[src/rtl/mem_access_unit.sv]
// ============================================================================
// mem_access_unit : load/store initiator with req/ack handshake and timeout
// Rev 1.0
// ============================================================================
`default_nettype none

module mem_access_unit #(
    parameter logic [31:0] ADDR_HIGH = 32'h0000_2FFF,
    parameter int          TIMEOUT   = 15
) (
    input  logic        clk,
    input  logic        rst_n,
    input  logic        i_start,
    input  logic        i_is_store,
    input  logic [1:0]  i_access_type,
    input  logic        i_sign_read,
    input  logic [31:0] i_addr,
    input  logic [31:0] i_store_data,
    output logic        o_busy,
    output logic        o_done,
    output logic [31:0] o_load_data,
    output logic        o_addr_err,
    output logic        o_bus_err,
    output logic        o_bus_req,
    output logic        o_bus_write,
    output logic [31:0] o_bus_addr,
    output logic [3:0]  o_bus_byte_en,
    output logic [31:0] o_bus_wdata,
    input  logic        i_bus_ack,
    input  logic [31:0] i_bus_rdata
);

    localparam logic [1:0] c_S_IDLE = 2'd0;
    localparam logic [1:0] c_S_REQ  = 2'd1;
    localparam logic [1:0] c_S_DONE = 2'd2;
    localparam logic [1:0] c_S_ERR  = 2'd3;

    localparam logic [1:0] c_AT_WORD = 2'd0;
    localparam logic [1:0] c_AT_HALF = 2'd1;
    localparam logic [1:0] c_AT_BYTE = 2'd2;

    localparam logic [7:0] c_CNT_LAST = 8'(TIMEOUT - 1);

    logic [1:0]  r_state;
    logic [7:0]  r_cnt;
    logic [1:0]  r_type;
    logic        r_sign;
    logic [1:0]  r_lane;
    logic        r_busy;
    logic        r_done;
    logic        r_addr_err;
    logic        r_bus_err;
    logic        r_bus_req;
    logic        r_bus_write;
    logic [31:0] r_bus_addr;
    logic [3:0]  r_bus_be;
    logic [31:0] r_bus_wdata;
    logic [31:0] r_load_data;

    logic        w_illegal;
    logic [3:0]  w_be;
    logic [31:0] w_wdata;
    logic [15:0] w_half;
    logic [7:0]  w_byte;
    logic [31:0] w_load_ext;

    always_comb begin
        w_illegal = (i_addr > ADDR_HIGH);
        w_be      = 4'b1111;
        w_wdata   = i_store_data;
        case (i_access_type)
            c_AT_WORD: begin
                w_illegal = w_illegal | (i_addr[1:0] != 2'b00);
            end
            c_AT_HALF: begin
                w_illegal = w_illegal | i_addr[0];
                w_be      = i_addr[1] ? 4'b1100 : 4'b0011;
                w_wdata   = {2{i_store_data[15:0]}};
            end
            c_AT_BYTE: begin
                w_be    = 4'b0001 << i_addr[1:0];
                w_wdata = {4{i_store_data[7:0]}};
            end
            default: begin
                w_illegal = 1'b1;
            end
        endcase
    end

    // Extraction uses the lane/type latched at request time, not the live inputs.
    always_comb begin
        w_half = r_lane[1] ? i_bus_rdata[31:16] : i_bus_rdata[15:0];
        case (r_lane)
            2'd0:    w_byte = i_bus_rdata[7:0];
            2'd1:    w_byte = i_bus_rdata[15:8];
            2'd2:    w_byte = i_bus_rdata[23:16];
            default: w_byte = i_bus_rdata[31:24];
        endcase
        case (r_type)
            c_AT_HALF: w_load_ext = {{16{r_sign & w_half[15]}}, w_half};
            c_AT_BYTE: w_load_ext = {{24{r_sign & w_byte[7]}}, w_byte};
            default:   w_load_ext = i_bus_rdata;
        endcase
    end

    always_ff @(posedge clk or negedge rst_n) begin
        if (!rst_n) begin
            r_state     <= c_S_IDLE;
            r_cnt       <= 8'd0;
            r_type      <= 2'd0;
            r_sign      <= 1'b0;
            r_lane      <= 2'd0;
            r_busy      <= 1'b0;
            r_done      <= 1'b0;
            r_addr_err  <= 1'b0;
            r_bus_err   <= 1'b0;
            r_bus_req   <= 1'b0;
            r_bus_write <= 1'b0;
            r_bus_addr  <= 32'd0;
            r_bus_be    <= 4'd0;
            r_bus_wdata <= 32'd0;
            r_load_data <= 32'd0;
        end else begin
            r_done     <= 1'b0;
            r_addr_err <= 1'b0;
            r_bus_err  <= 1'b0;
            case (r_state)
                c_S_IDLE: begin
                    if (i_start) begin
                        if (w_illegal) begin
                            r_state    <= c_S_ERR;
                            r_done     <= 1'b1;
                            r_addr_err <= 1'b1;
                        end else begin
                            r_state     <= c_S_REQ;
                            r_cnt       <= 8'd0;
                            r_busy      <= 1'b1;
                            r_bus_req   <= 1'b1;
                            r_bus_write <= i_is_store;
                            r_bus_addr  <= {i_addr[31:2], 2'b00};
                            r_bus_be    <= w_be;
                            r_bus_wdata <= w_wdata;
                            r_type      <= i_access_type;
                            r_sign      <= i_sign_read;
                            r_lane      <= i_addr[1:0];
                        end
                    end
                end
                c_S_REQ: begin
                    // An ack on the final allowed cycle takes priority over the timeout.
                    if (i_bus_ack) begin
                        r_state   <= c_S_DONE;
                        r_done    <= 1'b1;
                        r_busy    <= 1'b0;
                        r_bus_req <= 1'b0;
                        if (!r_bus_write) begin
                            r_load_data <= w_load_ext;
                        end
                    end else if (r_cnt == c_CNT_LAST) begin
                        r_state   <= c_S_ERR;
                        r_done    <= 1'b1;
                        r_bus_err <= 1'b1;
                        r_busy    <= 1'b0;
                        r_bus_req <= 1'b0;
                    end else begin
                        r_cnt <= r_cnt + 8'd1;
                    end
                end
                default: begin
                    r_state <= c_S_IDLE;
                end
            endcase
        end
    end

    assign o_busy        = r_busy;
    assign o_done        = r_done;
    assign o_load_data   = r_load_data;
    assign o_addr_err    = r_addr_err;
    assign o_bus_err     = r_bus_err;
    assign o_bus_req     = r_bus_req;
    assign o_bus_write   = r_bus_write;
    assign o_bus_addr    = r_bus_addr;
    assign o_bus_byte_en = r_bus_be;
    assign o_bus_wdata   = r_bus_wdata;

endmodule

`default_nettype wire

[config.mk]
export PLATFORM = ihp-sg13g2
export DESIGN_NAME = mem_access_unit
export DESIGN_NICKNAME = d
export VERILOG_FILES = /design/src/rtl/mem_access_unit.sv
export SDC_FILE = /design/constraint.sdc
export NUM_CORES = 1
export LEC_CHECK = 0
export ABC_AREA = 1
export BUFFER_PORTS_ARGS = -buffer_cell sg13g2_buf_1
export CORE_MARGIN = 24
export CORE_UTILIZATION = 56
export DETAILED_ROUTE_END_ITERATION = 8
export PLACE_DENSITY = 0.9
export SYNTH_ARGS = -nofsm -noshare
export SYNTH_HDL_FRONTEND = slang
export SYNTH_SLANG_ARGS = --single-unit
[constraint.sdc]
create_clock -name clk -period 1.75 [get_ports clk]
set_clock_uncertainty 0.1 [all_clocks]
set_input_delay 0.0875 -clock clk [delete_from_list [all_inputs] [get_ports clk]]
set_output_delay 0.0875 -clock clk [all_outputs]
set_load 0.05 [all_outputs]
Yosys cells after proc, flatten, opt, wreduce, memory -nomap -nowiden
Cells that the tools add are included.
{"block": "totals", "ff_bits": 118, "in_bits": 104}
{"block": "classes", "addsub": 1, "magnitude_cmp": 1, "n_eq_ne": 13, "n_shift": 1, "n_mux": 30, "bitwise": 6, "reduce_logical": 10}
{"operator": "one-hot mux 32 bit (2 select lines)", "count": 2}
{"operator": "> comparator 32 x 14 -> 1 bit, second input constant", "count": 1}
{"operator": "2-to-1 mux 8 bit", "count": 4}
{"operator": "one-hot mux 8 bit (3 select lines)", "count": 1}
{"operator": "2-to-1 mux 16 bit", "count": 1}
{"operator": "one-hot mux 8 bit (2 select lines)", "count": 1}
{"operator": "2-to-1 mux 1 bit", "count": 11}
{"operator": "adder 8 x 1 -> 8 bit, second input constant", "count": 1}
{"operator": "equality test 2 x 1 -> 1 bit, second input constant", "count": 4}
{"operator": "equality test 8 x 4 -> 1 bit, second input constant", "count": 1}
{"operator": "2-to-1 mux 2 bit", "count": 4}
{"operator": "inequality test 2 bit, second input constant", "count": 4}
{"operator": "one-hot mux 4 bit (2 select lines)", "count": 1}
{"operator": "equality test 2 bit, second input constant", "count": 3}
{"operator": "zero test 2 bit", "count": 3}
{"operator": "AND reduction 3 bit", "count": 2}
{"operator": "AND reduction 5 bit", "count": 1}
{"operator": "2-to-1 mux 4 bit", "count": 1}
{"operator": "one-hot mux 1 bit (2 select lines)", "count": 2}
{"operator": "one-hot mux 2 bit (2 select lines)", "count": 1}
{"operator": "AND reduction 4 bit", "count": 1}
{"operator": "nonzero test 2 bit", "count": 2}
{"operator": "left shift 1 x 2 -> 4 bit, first input constant", "count": 1}
{"operator": "inequality test 3 bit, second input constant", "count": 1}
{"operator": "other kinds (5)", "count": 8}

Longest topological paths before layout
{"block": "depth", "depth_word": 6, "depth_mapped": 12, "mapped_depth_nobuf": 10}

Least setup slack after synthesis
Ideal clock, no wire load.
{"block": "synth_path", "path_type": "reg2reg", "start": "register r_state[0]", "end": "register r_load_data[23], in the netlist o_load_data[23]", "setup_time_ns": 0.120, "arrival_time_ns": 0.856, "t_required_ns": 1.530, "setup_slack_ns": 0.674, "stages_incl_launch_ff": 9, "n_path_buf": 1, "synth_period_minus_slack_ns": 1.076, "path_cell_list": "dfrbpq_1 nor2b_2 nand2_2 nor2_2 inv_4 buf_8 a21oi_2 nor2b_2 nor2_2"}
{"block": "synth_via", "elab_chain_cells": 2}
{"item": "start, declared", "line": "44", "rtl": "logic [1:0] r_state;"}
{"item": "start signal, assigned", "line": "108", "rtl": "r_state <= c_S_IDLE;"}
{"item": "start signal, assigned", "line": "131", "rtl": "r_state <= c_S_ERR;"}
{"item": "start signal, assigned", "line": "135", "rtl": "r_state <= c_S_REQ;"}
{"item": "equality test 2 x 1 -> 1 bit", "line": "127", "rtl": "case (r_state)"}
{"item": "AND reduction 3 bit (no line)"}
{"item": "end signal, assigned", "line": "157", "rtl": "r_load_data <= w_load_ext;"}
{"item": "end, declared", "line": "58", "rtl": "logic [31:0] r_load_data;"}
No other way between the ends.
A chain may end at the register's enable or synchronous reset.

Worst setup path in the final report
{"block": "layout_path", "start": "input i_access_type[1]", "end": "register r_bus_wdata[8], in the netlist o_bus_wdata[8]"}
{"block": "layout_via", "elab_chain_cells": 4, "word_cells_on_any_way": 7, "cone_classes": "eq/ne: 2; mux: 2; bitwise: 1; reduce/logical: 2"}
{"item": "start, declared", "line": "15", "rtl": "input logic [1:0] i_access_type,"}
{"item": "equality test 2 bit (tied with other cells)", "line": "71", "rtl": "case (i_access_type)"}
{"item": "one-hot mux 1 bit (3 select lines)", "line": "71"}
{"item": "NOT 1 bit (no line)"}
{"item": "AND reduction 3 bit (no line)"}
{"item": "end signal, assigned", "line": "142", "rtl": "r_bus_wdata <= w_wdata;"}
{"item": "end, declared", "line": "57", "rtl": "logic [31:0] r_bus_wdata;"}
Parallel ways exist; a longest one is shown, timed or not.

==> results.py <==
metrics = {
    "min_path": {
        "hold_class": "in -> reg",
    },
    "route": {
        "ant_nets": 0,
        "wire_per_inst_um": 30.3,
        "drc": 0,
        "via_count": 6326,
        "drt_iter0_drc": 580,
        "vias_per_cell": 5.90,
        "postRouteWirelength_mm": 32.5,
        "first_pass_iters": 4,
    },
    "worst_setup_path": {
        "end_kind": "flip-flop",
        "cp-start-kind": "input pin",
        "crit_slowest_cell": "dlygate4sd3_1",
        "worstPathRequired_ns": 1.95,
        "critPathTopFamily": "buffers and inverters",
        "path_buf_inv": 5,
        "cp_data_arrival_time_ns": 1.89,
        "path_max_fanout": 7,
        "slowest_delay_ns": 0.38,
        "path_class": "in -> reg",
        "worstPathCellList": "dlygate4sd3_1 -> buf_1 -> nand2_2 -> buf_1 -> nor2b_1 -> a21oi_1 -> dlygate4sd3_1 -> o21ai_1 -> dlygate4sd3_1",
        "cpMostUsedCell": "dlygate4sd3_1",
    },
    "placement": {
        "hpwl_mm": 20.2,
        "gp_congestion": 0.591,
        "portBuffers": 207,
        "place_area_um2": 12100,
    },
    "synthesis": {
        "synth.avg_cell_area_um2": 16.1,
        "yosys.area.top_type_share": 0.541,
        "netlist_instances": 663,
        "ys_seq_elements": 118,
        "ys_top_cells_by_area": "dfrbpq_1 (54%), nand2_1 (5.8%), a21oi_1 (5.6%)",
        "synth_cell_types": 29,
        "seq_area_frac_synth": 0.541,
        "synth_warnings": 1,
        "yosysTopAreaCell": "dfrbpq_1",
        "synth_area_um2": 10700,
    },
    "global_routing": {
        "grt_max_degree": 17,
        "grt_pass1_vias": 6222,
        "grt_use_total": 0.126,
        "antenna_found_initial": 0,
        "overflow": 0,
        "grt_pass1_wl_mm": 47.8,
    },
    "die": {
        "die_area_um2": 34600,
        "rows": 35,
        "coreArea_um2": 18200,
        "die-width_um": 186,
        "io_pins": 210,
        "fp.dieH_um": 186,
        "start_util": 0.586,
        "n_tap_cell": 0,
    },
    "layout": {
        "stdcell_area_um2": 14800,
        "layout_commonest_cell": "buf_1",
        "layout.nets": 1168,
        "final_cell_mix": "buf_1 (269), dfrbpq_1 (118), dlygate4sd3_1 (108)",
        "syn_to_final_growth_pct": 38.2,
        "final_layout_size_suffix_gt1_frac": 0.103,
        "n_fill_cell": 645,
        "n_antenna_cell": 0,
    },
    "timing": {
        "slew_headroom": 0.869,
        "finalSetupViolations": 0,
        "drv_fanout": 1,
        "fin_crit_sh": 0.968,
        "rsz0062_at_grt": "no",
        "clock.fmax_mhz": 591,
        "worst_slew_pin_slew_ns": 0.330,
        "hold_violations": 0,
        "fin_crit_ns": 1.69,
        "drv_slew": 0,
        "fin_setup_tns_ns": 0,
    },
    "power_and_ir_drop": {
        "switching_share": 0.276,
        "power_frac_clock": 0.258,
        "peakVddDrop_mv": 8.37,
        "p_comb_frac": 0.232,
        "p_sw_uw": 2340,
        "leakagePower_uw": 0.351,
        "powerDensity_nw_per_um2": 575,
        "internal_power_uw": 6140,
        "power_frac_seq": 0.510,
    },
    "clocking": {
        "cts_tree": "done",
        "clkLatencyLatePin_ns": 0.42,
        "cts_sinks": 118,
        "clkSlewWorstSetupHoldPaths_ns": 0.04,
        "clk_path_buf_depth": 3,
        "root_buffer": "buf_4",
        "cts-buffers-inserted": 49,
        "htreeDepth": 5,
    },
    "outcome": {
        "violations": "fanout limit",
        "status": "finished, violations left",
    },
    "job": {
        "maxCapViolCount": 0,
    },
}
==> Yosys cell counts <==
master and instances:
and2_1 9, a21oi_2 9, nor4_1 1, buf_16 3, a21o_1 1, a21oi_1 66
nand4_1 1, nor3_1 5, or2_1 2, tielo 1, nand2_1 85, nor2b_2 11
nand2b_1 2, nor3_2 1, dfrbpq_1 118, a22oi_1 24, nor2b_1 45, nand2_2 8
buf_2 5, inv_1 68, inv_2 2, inv_4 4, nor2_2 20, nor2_1 81
buf_1 3, buf_4 13, buf_8 9, nand3_1 4, o21ai_1 62
==> per-layer routing <==
metal / GRT usage / routed length (um)
Metal2: 0.329 / 16500
Metal3: 0.173 / 12800
Metal4: 0.0225 / 3170
Metal5: 0 / 36
==> area by class of cell <==
cell class	instances	area, um2	share of cell area
clock buffer	49	856	0.0580
multi-input combinational	437	3860	0.262
tie	2	14.5	0.000983
inverter	74	428	0.0290
sequential	118	5780	0.392
clock inverter	10	54.4	0.00369
timing repair buffer	382	3760	0.255
==> flip-flops by register name, summed over array words and instances (netlist names) <==
signal	cells
o_bus_wdata	32
o_load_data	32
o_bus_addr	30
r_cnt	8
o_bus_byte_en	4
r_lane	2
r_state	2
r_type	2
o_addr_err	1
o_bus_err	1
o_bus_req	1
o_bus_write	1
o_done	1
r_sign	1
==> cell families (layout without fill, tap and decap cells) <==
family          count (synthesis)  in the layout  synth area share
compound gates                162            162             0.147
buf+inv                       107            515            0.0967
flops                         118            118             0.541
other cells                     1              2          0.000680
simple gates                  275            275             0.215
==> what timing repair did <==
item	CTS	global route
hold buffers	108	0
resized for setup	0	1
endpoints found under the hold margin	96	0
setup endpoints to repair	0	5
setup buffers	0	1
==> power by group through the flow <==
stage                     clock, uW  sequential, uW  combinational (uW)
final                          2190            4330                1970
after global routing           2340            4350                2090
after CTS                      2170            4290                1880
after detailed placement          0            4330                1700
after global placement            0            4320                1670
after floorplan                   0            4920                 647
==> worst paths after layout <==
| path | depth (start not counted) | end | slack (ns) | start |
|---|---|---|---|---|
| max reg2reg | 7 | o_load_data[12] | 0.15 | r_lane[1] |
| min in group asynchronous | 2 | o_bus_addr[22] | 0.26 | rst_n |
| min | 8 | o_bus_req | 0.04 | i_addr[14] |
| max in group asynchronous | 4 | o_load_data[7] | 0.77 | rst_n |
| max | 9 | o_bus_wdata[8] | 0.06 | i_access_type[1] |
| min reg2reg | 1 | o_bus_addr[28] | 0.17 | o_bus_addr[28] |
==> tightest hold or removal path, delay by kind of cell <==
| family | cells | cell delay, ns |
|---|---|---|
| AND/OR/NAND/NOR | 5 | 0.19 |
| buffers and inverters | 1 | 0.05 |
| AO/OA/AOI/OAI | 2 | 0.19 |
==> metrics by stage <==
stage               total power (uW)  hold slack, ns  setup WS [ns]   util  std cells
floorplan                       5560          0.0482          0.674      -        664
global placement                6000           0.159          0.384  0.663        904
detailed placement              6030           0.159          0.315  0.663        904
CTS                             8340         0.00593          0.133  0.809       1071
global route                    8770          0.0566         0.0200  0.810       1072
finish                          8480          0.0413         0.0567  0.810       1072
Power figures use the tool's default switching activity.
